`src/rtl/grid_bram_arbiter.sv`:
```
// grid_bram_arbiter
// Shares the single port of the fluid-grid BRAM between the display read
// stream and the D2Q9 simulation stepper. Display wins during active video
// (with a starvation escape for the simulator); the simulator wins during
// blanking. Read data returns to its originator through a tagged pipeline
// with fixed latency READ_LATENCY+1 cycles after the grant cycle.
//
// READ_LATENCY counts the arbiter's own address register plus the BRAM's
// read register(s): bram_dout_in is expected to hold the word for the issued
// address during the cycle in which the tag reaches the last pipeline stage.

module grid_bram_arbiter #(
  parameter  int BRAM_DEPTH   = 31570,
  parameter  int DATA_WIDTH   = 72,
  parameter  int READ_LATENCY = 2,
  parameter  int STARVE_LIMIT = 15,
  localparam int ADDR_W       = $clog2(BRAM_DEPTH)
) (
  input  logic                  pixel_clk_in,
  input  logic                  rst_in,
  input  logic                  blank_in,
  input  logic                  disp_req_in,
  input  logic [ADDR_W-1:0]     disp_addr_in,
  output logic                  disp_gnt_out,
  output logic                  disp_valid_out,
  output logic [DATA_WIDTH-1:0] disp_data_out,
  input  logic                  sim_req_in,
  input  logic                  sim_we_in,
  input  logic [ADDR_W-1:0]     sim_addr_in,
  input  logic [DATA_WIDTH-1:0] sim_wdata_in,
  output logic                  sim_gnt_out,
  output logic                  sim_valid_out,
  output logic [DATA_WIDTH-1:0] sim_data_out,
  output logic [ADDR_W-1:0]     bram_addr_out,
  output logic                  bram_we_out,
  output logic [DATA_WIDTH-1:0] bram_din_out,
  input  logic [DATA_WIDTH-1:0] bram_dout_in,
  output logic                  oob_err_out
);

  localparam int                CNT_W      = $clog2(STARVE_LIMIT + 1);
  localparam logic [CNT_W-1:0]  STARVE_MAX = CNT_W'(STARVE_LIMIT);
  localparam logic [ADDR_W:0]   DEPTH_EXT  = (ADDR_W + 1)'(BRAM_DEPTH);

  typedef enum logic {
    DISP_PRI,
    SIM_PRI
  } state_e;

  // Read-return tag: who issued the read and whether it was out of range.
  typedef struct packed {
    logic disp;
    logic sim;
    logic oob;
  } tag_t;

  state_e                  state_q, state_d;
  logic [CNT_W-1:0]        starve_q, starve_d;
  logic [ADDR_W-1:0]       bram_addr_q;
  logic                    bram_we_q;
  logic [DATA_WIDTH-1:0]   bram_din_q;
  logic                    oob_q;

  tag_t                    tag_q [READ_LATENCY];
  tag_t                    tag_d;
  logic                    disp_valid_q, sim_valid_q;
  logic [DATA_WIDTH-1:0]   disp_data_q, sim_data_q;

  logic                    disp_gnt, sim_gnt, any_gnt;
  logic                    sim_forced;
  logic [ADDR_W-1:0]       req_addr;
  logic                    req_oob;
  tag_t                    tag_last;

  assign sim_forced = sim_req_in & (starve_q == STARVE_MAX);

  // Combinational grant: priority by state, starvation escape in DISP_PRI.
  // Grants are held low during reset so every output reads 0 while rst_in=0.
  always_comb begin
    disp_gnt = 1'b0;
    sim_gnt  = 1'b0;
    if (rst_in) begin
      if (state_q == SIM_PRI) begin
        sim_gnt  = sim_req_in;
        disp_gnt = disp_req_in & ~sim_req_in;
      end else begin
        disp_gnt = disp_req_in & ~sim_forced;
        sim_gnt  = sim_req_in & ~disp_gnt;
      end
    end
  end

  assign any_gnt = disp_gnt | sim_gnt;

  // Winner's address and range check feeding the issue registers.
  always_comb begin
    req_addr = sim_gnt ? sim_addr_in : disp_addr_in;
    req_oob  = ({1'b0, req_addr} >= DEPTH_EXT);
  end

  // Next state / starvation counter: counter only runs while display has
  // priority and the simulator is waiting; any sim grant or idle sim clears it.
  always_comb begin
    state_d  = blank_in ? SIM_PRI : DISP_PRI;
    starve_d = '0;
    if ((state_q == DISP_PRI) && sim_req_in && !sim_gnt) begin
      starve_d = (starve_q == STARVE_MAX) ? starve_q : starve_q + 1'b1;
    end
  end

  // Tag for the access being granted this cycle; writes carry no return.
  always_comb begin
    tag_d      = '0;
    tag_d.disp = disp_gnt;
    tag_d.sim  = sim_gnt & ~sim_we_in;
    tag_d.oob  = any_gnt & req_oob;
  end

  // FSM, starvation counter and registered BRAM issue port.
  always_ff @(posedge pixel_clk_in or negedge rst_in) begin
    if (!rst_in) begin
      state_q     <= DISP_PRI;
      starve_q    <= '0;
      bram_addr_q <= '0;
      bram_we_q   <= 1'b0;
      bram_din_q  <= '0;
      oob_q       <= 1'b0;
    end else begin
      state_q   <= state_d;
      starve_q  <= starve_d;
      oob_q     <= any_gnt & req_oob;
      bram_we_q <= sim_gnt & sim_we_in & ~req_oob;
      if (any_gnt) begin
        bram_addr_q <= req_oob ? '0 : req_addr;
        bram_din_q  <= sim_gnt ? sim_wdata_in : '0;
      end
    end
  end

  assign tag_last = tag_q[READ_LATENCY-1];

  // Tag shift pipeline and registered read return; reset drops in-flight reads.
  always_ff @(posedge pixel_clk_in or negedge rst_in) begin
    if (!rst_in) begin
      for (int unsigned i = 0; i < unsigned'(READ_LATENCY); i++) begin
        tag_q[i] <= '0;
      end
      disp_valid_q <= 1'b0;
      sim_valid_q  <= 1'b0;
      disp_data_q  <= '0;
      sim_data_q   <= '0;
    end else begin
      tag_q[0] <= tag_d;
      for (int unsigned i = 1; i < unsigned'(READ_LATENCY); i++) begin
        tag_q[i] <= tag_q[i-1];
      end
      disp_valid_q <= tag_last.disp;
      sim_valid_q  <= tag_last.sim;
      if (tag_last.disp) begin
        disp_data_q <= tag_last.oob ? '0 : bram_dout_in;
      end
      if (tag_last.sim) begin
        sim_data_q <= tag_last.oob ? '0 : bram_dout_in;
      end
    end
  end

  assign disp_gnt_out   = disp_gnt;
  assign sim_gnt_out    = sim_gnt;
  assign disp_valid_out = disp_valid_q;
  assign disp_data_out  = disp_data_q;
  assign sim_valid_out  = sim_valid_q;
  assign sim_data_out   = sim_data_q;
  assign bram_addr_out  = bram_addr_q;
  assign bram_we_out    = bram_we_q;
  assign bram_din_out   = bram_din_q;
  assign oob_err_out    = oob_q;

endmodule
```
`config.mk`:
```
export PLATFORM = ihp-sg13g2
export DESIGN_NAME = grid_bram_arbiter
export DESIGN_NICKNAME = d
export VERILOG_FILES = /design/src/rtl/grid_bram_arbiter.sv
export SDC_FILE = /design/constraint.sdc
export NUM_CORES = 1
export LEC_CHECK = 0
export BUFFER_PORTS_ARGS = -buffer_cell sg13g2_buf_1
export CORE_MARGIN = 20
export CORE_UTILIZATION = 35
export CTS_CLUSTER_DIAMETER = 30
export CTS_CLUSTER_SIZE = 4
export DETAILED_ROUTE_END_ITERATION = 7
export PLACE_DENSITY_LB_ADDON = 0.05
export SKIP_LAST_GASP = 1
export SYNTH_ARGS = -nofsm -noshare
export SYNTH_HDL_FRONTEND = slang
export SYNTH_SLANG_ARGS = --single-unit
```
`constraint.sdc`:
```
create_clock -name pixel_clk_in -period 2.7 [get_ports pixel_clk_in]
set_clock_uncertainty 0.1 [all_clocks]
set_input_delay 0.405 -clock pixel_clk_in [delete_from_list [all_inputs] [get_ports pixel_clk_in]]
set_output_delay 0.405 -clock pixel_clk_in [all_outputs]
set_load 0.005 [all_outputs]
```
# [Word level (Yosys, flattened, before mapping)]
# Cells that the tools add are included.
[totals] regBits=245
[classes] n_addsub=1 magnitude_cmp=1 eq_ne=2 muxes=11 bitwise=15 n_reduce_logical=3
[op_table] cell="72-bit two-way mux" count=2
[op_table] cell="15-bit two-way mux" count=2
[op_table] cell="15-bit greater-or-equal comparator, second input constant" count=1
[op_table] cell="1-bit bitwise AND" count=8
[op_table] cell="4-bit two-way mux" count=2
[op_table] cell="1-bit inverter" count=6
[op_table] cell="1-bit two-way mux" count=5
[op_table] cell="4-bit by 1-bit adder with 4-bit output, second input constant" count=1
[op_table] cell="4-bit == test, second input constant" count=1
[op_table] cell="1-bit logical AND" count=2
[op_table] cell="2-bit != test, second input constant" count=1
[op_table] cell="1-bit logical NOT" count=1
[op_table] cell="1-bit OR" count=1

# [Depth between registers and ports, before layout]
# Gate-level depths: netlist of the first run.
[depth] ltp_word=12 mapped_depth=7 ltp_nobuf=5

# [Worst setup path before layout of the first run]
# No wires, ideal clock.
[synth_timing] path_kind="input -> register" start="input disp_req_in" end="register tag_q[3] in the netlist's numbering" setup_time_ns=0.117 arrival_ns=1.235 setup_slack_ns=1.248 stages=7 n_path_buf=2 cell_sequence="nor2b_1 a21oi_2 or3_1 a221oi_1 buf_4 buf_8 and2_1"
[synth_lines] item="start: declaration" line="22" text="input logic disp_req_in,"
[synth_lines] item="end signal: indexed assignment" line="155" text="tag_q[i] <= tag_q[i-1];"
[synth_lines] item="end: declaration" line="64" text="tag_t tag_q [READ_LATENCY];"

# [Worst setup path in the final report of the first run]
[layout_timing] start="register starve_q[2]" end="output sim_gnt_out"
[layout_between] elab_chain_len=8
[layout_rtl] item="start: declaration" line="58" text="logic [CNT_W-1:0] starve_q, starve_d;"
[layout_rtl] item="start signal: assignment" line="130" text="starve_q <= starve_d;"
[layout_rtl] item="4-bit == test" line="75" text="assign sim_forced = sim_req_in & (starve_q == STARVE_MAX);"
[layout_rtl] item="1-bit bitwise AND" line="75"
[layout_rtl] item="1-bit inverter" line="87" text="disp_gnt = disp_req_in & ~sim_forced;"
[layout_rtl] item="1-bit bitwise AND" line="87"
[layout_rtl] item="1-bit inverter" line="88" text="sim_gnt = sim_req_in & ~disp_gnt;"
[layout_rtl] item="1-bit bitwise AND" line="88"
[layout_rtl] item="1-bit two-way mux" line="83" text="if (state_q == SIM_PRI) begin"
[layout_rtl] item="1-bit two-way mux" line="82" text="if (rst_in) begin"
[layout_rtl] item="end: declaration" line="31" text="output logic sim_gnt_out,"
# No other way between the ends.

==> out/results.ini, run 1 <==
[synthesis]
ys.flop_type = dfrbpq_1
ys_seq_area_frac = 0.671
netlist_top_cells_area = dfrbpq_1 (67%), mux2_1 (16%), a22oi_1 (4.4%), nor2b_1 (3.9%), inv_1 (2.3%)
ys_seq_elements = 245
syn-num-nets = 936
netlist_area_sq_um = 17900
yosysUniqueCellTypes = 24
synth_common_cells = dfrbpq_1 (245), mux2_1 (158), nor2b_1 (76), inv_1 (75), a22oi_1 (73)
netlist.top_cell.by_area = dfrbpq_1
ys_warn_count = 1
synth.most_common_cell = dfrbpq_1
postSynthCellCount = 756
syn_avg_cell_area_sq_um = 23.7
synth_top_area_frac = 0.671

[worst_setup_path]
r2r_cells = 8
timing.rr.end = bram_din_out[12]$_DFFE_PN0P_
crit_chain = nand4_1 > a21oi_2 > buf_1 > buf_2 > buf_1
crit_family = buffers and inverters
critPathCaptureType = output port
r2r-start = starve_q[2]$_DFFE_PN0P_
cp.arrival_ns = 1.55
worst-path-buf-inv = 3
cp_slowest_cell = dfrbpq_1
worst_setup_path_start_kind = flop
worstSetupPathType = flop to output port
critPathMaxFanout = 8
crit_path_frequent_cell = buf_1
crit_path_max_incr_delay_ns = 0.23
required_ns = 2.19
worst-r2r-setup-slack_ns = 0.93

[clock_tree]
htreeDepth = 4
cts_buffers = 96
clk_latency_ns = 0.38
root_buffer = buf_8
cts.path.max_buffers = 3
tritoncts = done
clock-sinks = 245
cts.reportedPaths.clkPinSlew_ns = 0.02

[finish]
area_growth_pct = 45.0
fill_cells = 2789
n_antenna_cell = 0
regArea_sq_um = 12000
drive_gt1_frac = 0.0871
fin_nets = 1512
fin_cells = 1377
fin_util = 0.516
multi_input_area_sq_um = 5070

[routing]
drtAntennaViolNets = 0
dr.pass1.iters = 4
wl_metal4_microns = 133
routedWlPerCell_microns = 33.4
drcViolationCount = 0
vias = 7536
wl_metal3_mm = 22.8
routed_via_density = 5.47
wl_metal2_mm = 23.1
wirelength_mm = 46.0
drt_iter0_markers = 318

[sta]
finalSetupTns_ns = 0
setup_viol = 0
grt_setup_unrepaired = no
period_minus_slack_ns = 2.06
hold_violations = 0
worst_slew_pin_slew_ns = 0.295
drv_fanout = 1
final.setup.worst_slack_ns = 0.640
period_share = 0.763
maxSlewHeadroom = 0.882
maxSlewViolCount = 0
fmaxAchievable_mhz = 486

[die]
taps = 0
core_area_sq_um = 50300
start_util = 0.356
ioPinCount = 417
die_area_sq_um = 70800
rows = 59
die_h_microns = 266
die_w_microns = 266

[run_status]
status = complete, but fails checks
failed_checks = fanout limit

[global_route]
grt_usage = 0.0833
grt_pass1_wl_mm = 65.8
antenna_found_initial = 0
overflow = 0
grt_pass1_vias = 8637
grt_max_degree = 17

[placed_design]
hpwl_mm = 37.0
dp.cells = 1233
dpl_worst_slack_ns = 0.573
gp_congestion = 0.617
portBuffers = 416

[power_and_ir_drop]
powerDensity_nw_per_um2 = 530
total_power_w = 0.0138
peakVddDrop_v = 0.0117
cellLeakagePower_nw = 1730

[flow_run]
drv_cap = 0

[min_path]
min_delay_path_depth = 2
whs_endpoint = tag_q[4]$_DFF_PN0_
min_path_type = input pin to flop
hp-start = sim_we_in

-- through the flow --
| stage | area [sq um] | hold WS [ns] |
|---|---|---|
| 2_1_floorplan | 17900 | 0.0836 |
| 6_report | 26000 | 0.0629 |
| 4_1_cts | 26000 | 0.0413 |
| 3_3_place_gp | 21300 | 0.0840 |
| 5_1_grt | 26000 | 0.0435 |
| 3_5_place_dp | 21300 | 0.0842 |
-- area by class of cell --
type,instances,share of cell area
clock inverters,46,0.0110
repair buffers,525,0.147
inverters,75,0.0157
multi-input cells,389,0.195
clock buffers,97,0.169
flip-flops and latches,245,0.462
-- logic make-up (layout without fill, tap and decap cells) --
logic type,Yosys count,count (layout),share of synthesized area
buf+inv,122,743,0.0465
compound gates,100,100,0.0587
flops,245,245,0.671
mux,158,158,0.160
simple gates,131,131,0.0640
-- registers in the layout, indices dropped and copies added (netlist names) --
signal,cells
tag_q,3
bram_din_out,72
disp_data_out,72
sim_valid_out,1
sim_data_out,72
disp_valid_out,1
state_q,1
bram_addr_out,15
starve_q,4
tag_last,3
bram_we_out,1
-- power by group --
part	internal (W)	switching, W
combinational	0.000509	0.000468
sequential	0.00560	0.000211
clock	0.00523	0.00175
-- per-layer routing --
| metal | share of wire | track usage | vias up |
|---|---|---|---|
| Metal3 | 0.50 | 0.147 | 24 |
| Metal2 | 0.50 | 0.190 | 3521 |
| Metal4 | 0.0029 | 0 | 0 |
| Metal1 | - | - | 3991 |
| Metal5 | 0 | 0 | - |
-- worst max path at each step --
| stage | startpoint | cells after the start | slack (ns) | end |
|---|---|---|---|---|
| 2_1_floorplan | disp_req_in | 7 | 1.25 | tag_q[3]$_DFF_PN0_ |
| 3_3_place_gp | rst_in | 6 | 0.62 | sim_data_out[28]$_DFFE_PN0P_ |
| 3_5_place_dp | rst_in | 6 | 0.57 | sim_data_out[28]$_DFFE_PN0P_ |
| 4_1_cts | starve_q[1]$_DFFE_PN0P_ | 5 | 0.60 | sim_gnt_out |
| 5_1_grt | starve_q[1]$_DFFE_PN0P_ | 5 | 0.51 | sim_gnt_out |
| 6_report | starve_q[2]$_DFFE_PN0P_ | 5 | 0.64 | sim_gnt_out |
-- placed cells by master (no fill, tap or decap), types with 2 or more instances in the layout --
cell	n
or3_1	2
nor4_1	3
dfrbpq_1	245
nor2b_1	76
inv_1	101
mux2_1	158
a21oi_1	7
buf_1	523
nand4_1	3
o21ai_1	17
nor3_1	4
nor2_1	6
inv_2	20
nand3_1	3
buf_16	96
nand2_1	31
a22oi_1	73
-- repair_timing --
item / 4_1_cts / 5_1_grt
resized for setup: 0 / 0
hold buffers: 1 / 0
hold endpoints to repair: 1 / 0
setup buffers: 0 / 0
Power figures use the tool's default switching activity.
==> run 2, diff against run 1 <==
clock period = 1.9 ns   (was 2.7 ns; I/O delays follow)
==> run 2 against run 1 <==
Net effect:
- die area is the same
- the flow still finishes with violations (fanout limit)
- critical path depth grew 1
- sequential power grew 42%
- critical path type unchanged
- core utilization grew 2.8 points
- wire length grew 1.5%
- final area grew 5.4%
- worst setup slack lost 0.49 ns
- sequential share of layout area shrank 2.4 points
- highest routed layer unchanged
- clock power grew 42%
- critical endpoint unchanged
- largest power group unchanged
==> out/results.ini, run 2 (synthesized netlist as in run 1, its figures left out) <==
[routing]
drt_iter0_markers = 325
drtAntennaViolNets = 0
wirelength_mm = 46.7
wl_metal2_mm = 24.0
routed_via_density = 5.41
vias = 7899
wl_metal4_microns = 421
routedWlPerCell_microns = 32.0
wl_metal3_mm = 22.3
dr.pass1.iters = 4
drcViolationCount = 0

[sta]
drv_fanout = 1
fmaxAchievable_mhz = 573
period_share = 0.918
hold_violations = 0
maxSlewViolCount = 0
finalSetupTns_ns = 0
period_minus_slack_ns = 1.74
grt_setup_unrepaired = no
worst_slew_pin_slew_ns = 0.470
setup_viol = 0
maxSlewHeadroom = 0.812

[power_and_ir_drop]
power.share.clock = 0.504
powerDensity_nw_per_um2 = 719
p_seq_frac = 0.419
switching_power_w = 0.00346
power.internal_w = 0.0162
cellLeakagePower_nw = 1700
total_power_w = 0.0197
pwr-share-comb = 0.076
peakVddDrop_v = 0.00852
swShare = 0.176

[worst_setup_path]
critPathCaptureType = output port
critPathMaxFanout = 8
cp.depth = 6
r2r-start = starve_q[0]$_DFFE_PN0P_
worst_setup_path_start_kind = flop
worstSetupStartpoint = starve_q[0]$_DFFE_PN0P_
crit_chain = nand4_1 > buf_4 > a21oi_2 > buf_2 > buf_4 > buf_1
worstSetupPathType = flop to output port
required_ns = 1.51
crit_path_max_incr_delay_ns = 0.23
cp.arrival_ns = 1.36
crit_path_frequent_cell = buf_4
r2r_cells = 9
cp_slowest_cell = dfrbpq_1
worst-r2r-setup-slack_ns = 0.26
worst-path-buf-inv = 4
cp-endpoint = sim_gnt_out
timing.rr.end = bram_din_out[18]$_DFFE_PN0P_
crit_family = buffers and inverters

[clock_tree]
tritoncts = done
cts.reportedPaths.clkPinSlew_ns = 0.02
clk_latency_ns = 0.38
cts.path.max_buffers = 3
root_buffer = buf_8
htreeDepth = 4
cts_buffers = 97
clock-sinks = 245

[finish]
area_growth_pct = 52.8
n_antenna_cell = 0
layout_common_cells = buf_1 (516), dfrbpq_1 (245), mux2_1 (158)
fin_nets = 1598
fin_cells = 1461
drive_gt1_frac = 0.0992
final_common_cell = buf_1
final_area_sq_um = 27400

[run_status]
failed_checks = fanout limit
status = complete, but fails checks

[die]
ioPinCount = 417
die_area_sq_um = 70800
taps = 0
core_area_sq_um = 50300
die_w_microns = 266
rows = 59
die_h_microns = 266
start_util = 0.356

[global_route]
overflow = 0
grt_pass1_wl_mm = 68.2
antenna_found_initial = 0
grt_pass1_vias = 8943
grt_max_degree = 17
grt_usage = 0.0853

[placed_design]
gp_congestion = 0.618
dp.cells = 1245
hpwl_mm = 36.8
placed_area_sq_um = 21500
portBuffers = 416

[min_path]
min_path_type = input pin to flop
hp-start = sim_wdata_in[71]

[flow_run]
drv_cap = 0

[run 2: cell count changes in the layout (fill, tap and decap cells not counted), sizes merged]
| cell | previous run | this run |
|---|---|---|
| buf | 621 | 634 |
| inv | 121 | 120 |
| dlygate4sd3 | 1 | 73 |
[run 2: timing repair]
action                                 4_1_cts  5_1_grt
resized for setup                            1        2
pin swaps                                    1        0
setup buffers                                1        0
hold buffers                                73        0
setup endpoints to repair                    1        1
endpoints found under the hold margin       74        0
[run 2: layout make-up]
cell class	instances	area [sq um]
Multi-Input combinational cell	389	5070
Timing Repair Buffer	610	5210
Sequential cell	245	12000
Clock buffer	97	4380
Clock inverter	45	290
Inverter	75	408
Fill cell	2610	23000
[run 2: worst min-delay path, delay by kind of cell]
kind                   cells  cell delay (ns)
buffers and inverters      2             0.11
AOI/OAI and AO/OA          1             0.08
[run 2: through the flow]
step	hold WS, ns	utilization	worst slack, ns
global route	0.00166	0.544	0.0234
finish	0.0306	0.544	0.155
global placement	0.0857	0.427	0.189
CTS	0.0121	0.544	0.0510
detailed placement	0.0850	0.427	0.140
floorplan	0.0836	-	0.568
[run 2: power groups by stage]
stage / clock (W) / sequential [W] / combinational (W)
after floorplan: 0 / 0.00823 / 0.000575
after global placement: 0 / 0.00830 / 0.00144
after detailed placement: 0 / 0.00828 / 0.00144
after CTS: 0.0100 / 0.00826 / 0.00154
after global routing: 0.0103 / 0.00832 / 0.00167
final: 0.00992 / 0.00825 / 0.00150
[run 2: how the worst min path moves through the flow]
stage,end,cells past startpoint
6_report,bram_din_out[71]$_DFFE_PN0P_,3
2_1_floorplan,tag_last[1]$_DFF_PN0_,0
3_5_place_dp,tag_last[1]$_DFF_PN0_,0
3_3_place_gp,tag_last[1]$_DFF_PN0_,0
4_1_cts,bram_din_out[71]$_DFFE_PN0P_,3
5_1_grt,bram_din_out[71]$_DFFE_PN0P_,3
[run 2: routing by layer]
metal | part of all wire | GRT usage | up-vias
Metal5 | 0 | 0 | -
Metal4 | 0.0090 | 0 | 0
Metal3 | 0.48 | 0.146 | 71
Metal2 | 0.51 | 0.201 | 3655
Metal1 | - | - | 4173
==> run 3, diff against run 2 <==
CORE_ASPECT_RATIO = 0.9   (was not set)
==> run 3 against run 2 <==
Net effect:
- maximum frequency increased by 0.26%
- the run still ends with fanout limit unresolved
- register-to-register slack about the same
- total power fell by 0.15%
- hold slack gained 0.031 ns
- final area hardly changed
- largest power group unchanged
- non-clock buffer count is 6 higher
- combinational power is essentially flat
- critical path type unchanged
==> out/results.ini, run 3 (synthesized netlist as in run 1, its figures left out) <==
[finish]
n_antenna_cell = 0
drive_gt1_frac = 0.0887
final_common_cell = buf_1
layout_common_cells = buf_1 (524), dfrbpq_1 (245), mux2_1 (158)
fin_util = 0.543
multi_input_area_sq_um = 5070
fin_nets = 1602
area_growth_pct = 52.9
regArea_sq_um = 12000
fill_cells = 2689
fin_cells = 1466

[worst_setup_path]
cp.arrival_ns = 1.36
crit_path_max_incr_delay_ns = 0.22
cp.depth = 6
r2r_cells = 10
worst_setup_path_start_kind = flop
crit_family = buffers and inverters
worstSetupPathType = flop to output port
critPathCaptureType = output port
crit_path_frequent_cell = buf_1
required_ns = 1.51
crit_chain = nand4_1 > buf_4 > a21oi_2 > buf_1 > buf_1 > buf_1
critPathMaxFanout = 8
cp_slowest_cell = dfrbpq_1
worst-path-buf-inv = 4

[clock_tree]
clk_latency_ns = 0.38
root_buffer = buf_8
cts.reportedPaths.clkPinSlew_ns = 0.02
htreeDepth = 4
tritoncts = done
cts_resized = 0
cts_buffers = 95
clock-sinks = 245
cts.path.max_buffers = 3

[routing]
wl_metal3_mm = 22.3
wl_metal4_microns = 688
vias = 7903
wl_metal2_mm = 24.8
routedWlPerCell_microns = 32.6
wirelength_mm = 47.8
dr.pass1.iters = 4
routed_via_density = 5.39
drt_iter0_markers = 288
maxUsedRoutingLayer = Metal5
drcViolationCount = 0
drtAntennaViolNets = 0

[die]
taps = 0
rows = 56
die_h_microns = 255
die_area_sq_um = 70900
core_area_sq_um = 50400
start_util = 0.355
ioPinCount = 417
die_w_microns = 278

[sta]
hold_violations = 0
worst_slew_pin_slew_ns = 0.267
maxSlewHeadroom = 0.894
grt_setup_unrepaired = no
fmaxAchievable_mhz = 575
finalSetupTns_ns = 0
maxSlewViolCount = 0
drv_fanout = 1
period_minus_slack_ns = 1.74
setup_viol = 0
period_share = 0.916

[global_route]
overflow = 0
antenna_found_initial = 0
grt_max_degree = 17
grt_pass1_vias = 9015
grt_pass1_wl_mm = 69.9
grt_usage = 0.0876

[run_status]
status = complete, but fails checks
failed_checks = fanout limit

[placed_design]
gp_congestion = 0.624
portBuffers = 416
hpwl_mm = 38.2
dp.cells = 1249

[power_and_ir_drop]
cellLeakagePower_nw = 1680
powerDensity_nw_per_um2 = 717
total_power_w = 0.0196
peakVddDrop_v = 0.00723

[min_path]
min_delay_path_depth = 3
min_path_type = input pin to flop

[flow_run]
drv_cap = 0

-- run 3: changes by cell type in the layout (fill, tap and decap cells not counted), sizes merged --
| cell | change |
|---|---|
| buf | +5 |
| dlygate4sd3 | +1 |
| inv | -1 |
-- run 3: final timing paths --
kind / startpoint / endpoint / slack (ns)
setup / recovery: starve_q[2]$_DFFE_PN0P_ / sim_gnt_out / 0.16
hold / removal: bram_dout_in[66] / sim_data_out[66]$_DFFE_PN0P_ / 0.06
setup reg to reg: starve_q[2]$_DFFE_PN0P_ / bram_din_out[4]$_DFFE_PN0P_ / 0.25
hold reg to reg: tag_q[4]$_DFF_PN0_ / tag_last[1]$_DFF_PN0_ / 0.09
max in group asynchronous: rst_in / disp_data_out[45]$_DFFE_PN0P_ / 0.80
min in group asynchronous: rst_in / bram_din_out[60]$_DFFE_PN0P_ / 0.21
-- run 3: timing repair --
| action | in CTS | in global routing |
|---|---|---|
| setup endpoints to repair | 1 | 1 |
| hold endpoints to repair | 75 | 0 |
| pin swaps | 1 | 1 |
| setup buffers | 1 | 1 |
| hold buffers | 74 | 0 |
-- run 3: layer usage --
metal | vias up | global-route usage
Metal5 | - | 0
Metal4 | 2 | 0.00321
Metal3 | 70 | 0.148
Metal2 | 3660 | 0.205
Metal1 | 4171 | -
-- run 3: stage by stage --
step / setup slack [ns] / hold WS, ns / instance area, sq um
5_1_grt: 0.0238 / 0.0231 / 27400
2_1_floorplan: 0.568 / 0.0836 / 17900
6_report: 0.160 / 0.0620 / 27400
4_1_cts: 0.113 / 0.0196 / 27400
3_3_place_gp: 0.252 / 0.0850 / 21500
3_5_place_dp: 0.235 / 0.0850 / 21500
-- run 3: where the power goes --
group	switching, W	total, W	internal (W)
Clock	0.00246	0.00988	0.00742
Sequential	0.000299	0.00826	0.00796
Combinational	0.000682	0.00150	0.000819
-- run 3: tightest hold or removal path: cells and delay by family --
kind / cells / cell delay (ns)
mux: 1 / 0.11
buf+inv: 1 / 0.05
simple gates: 1 / 0.07
-- run 3: final cells by class --
cell class / count / area share
Timing Repair Buffer: 616 / 0.192
Sequential cell: 245 / 0.438
Inverter: 75 / 0.0149
Multi-Input combinational cell: 389 / 0.185
Clock inverter: 44 / 0.00961
Clock buffer: 97 / 0.160
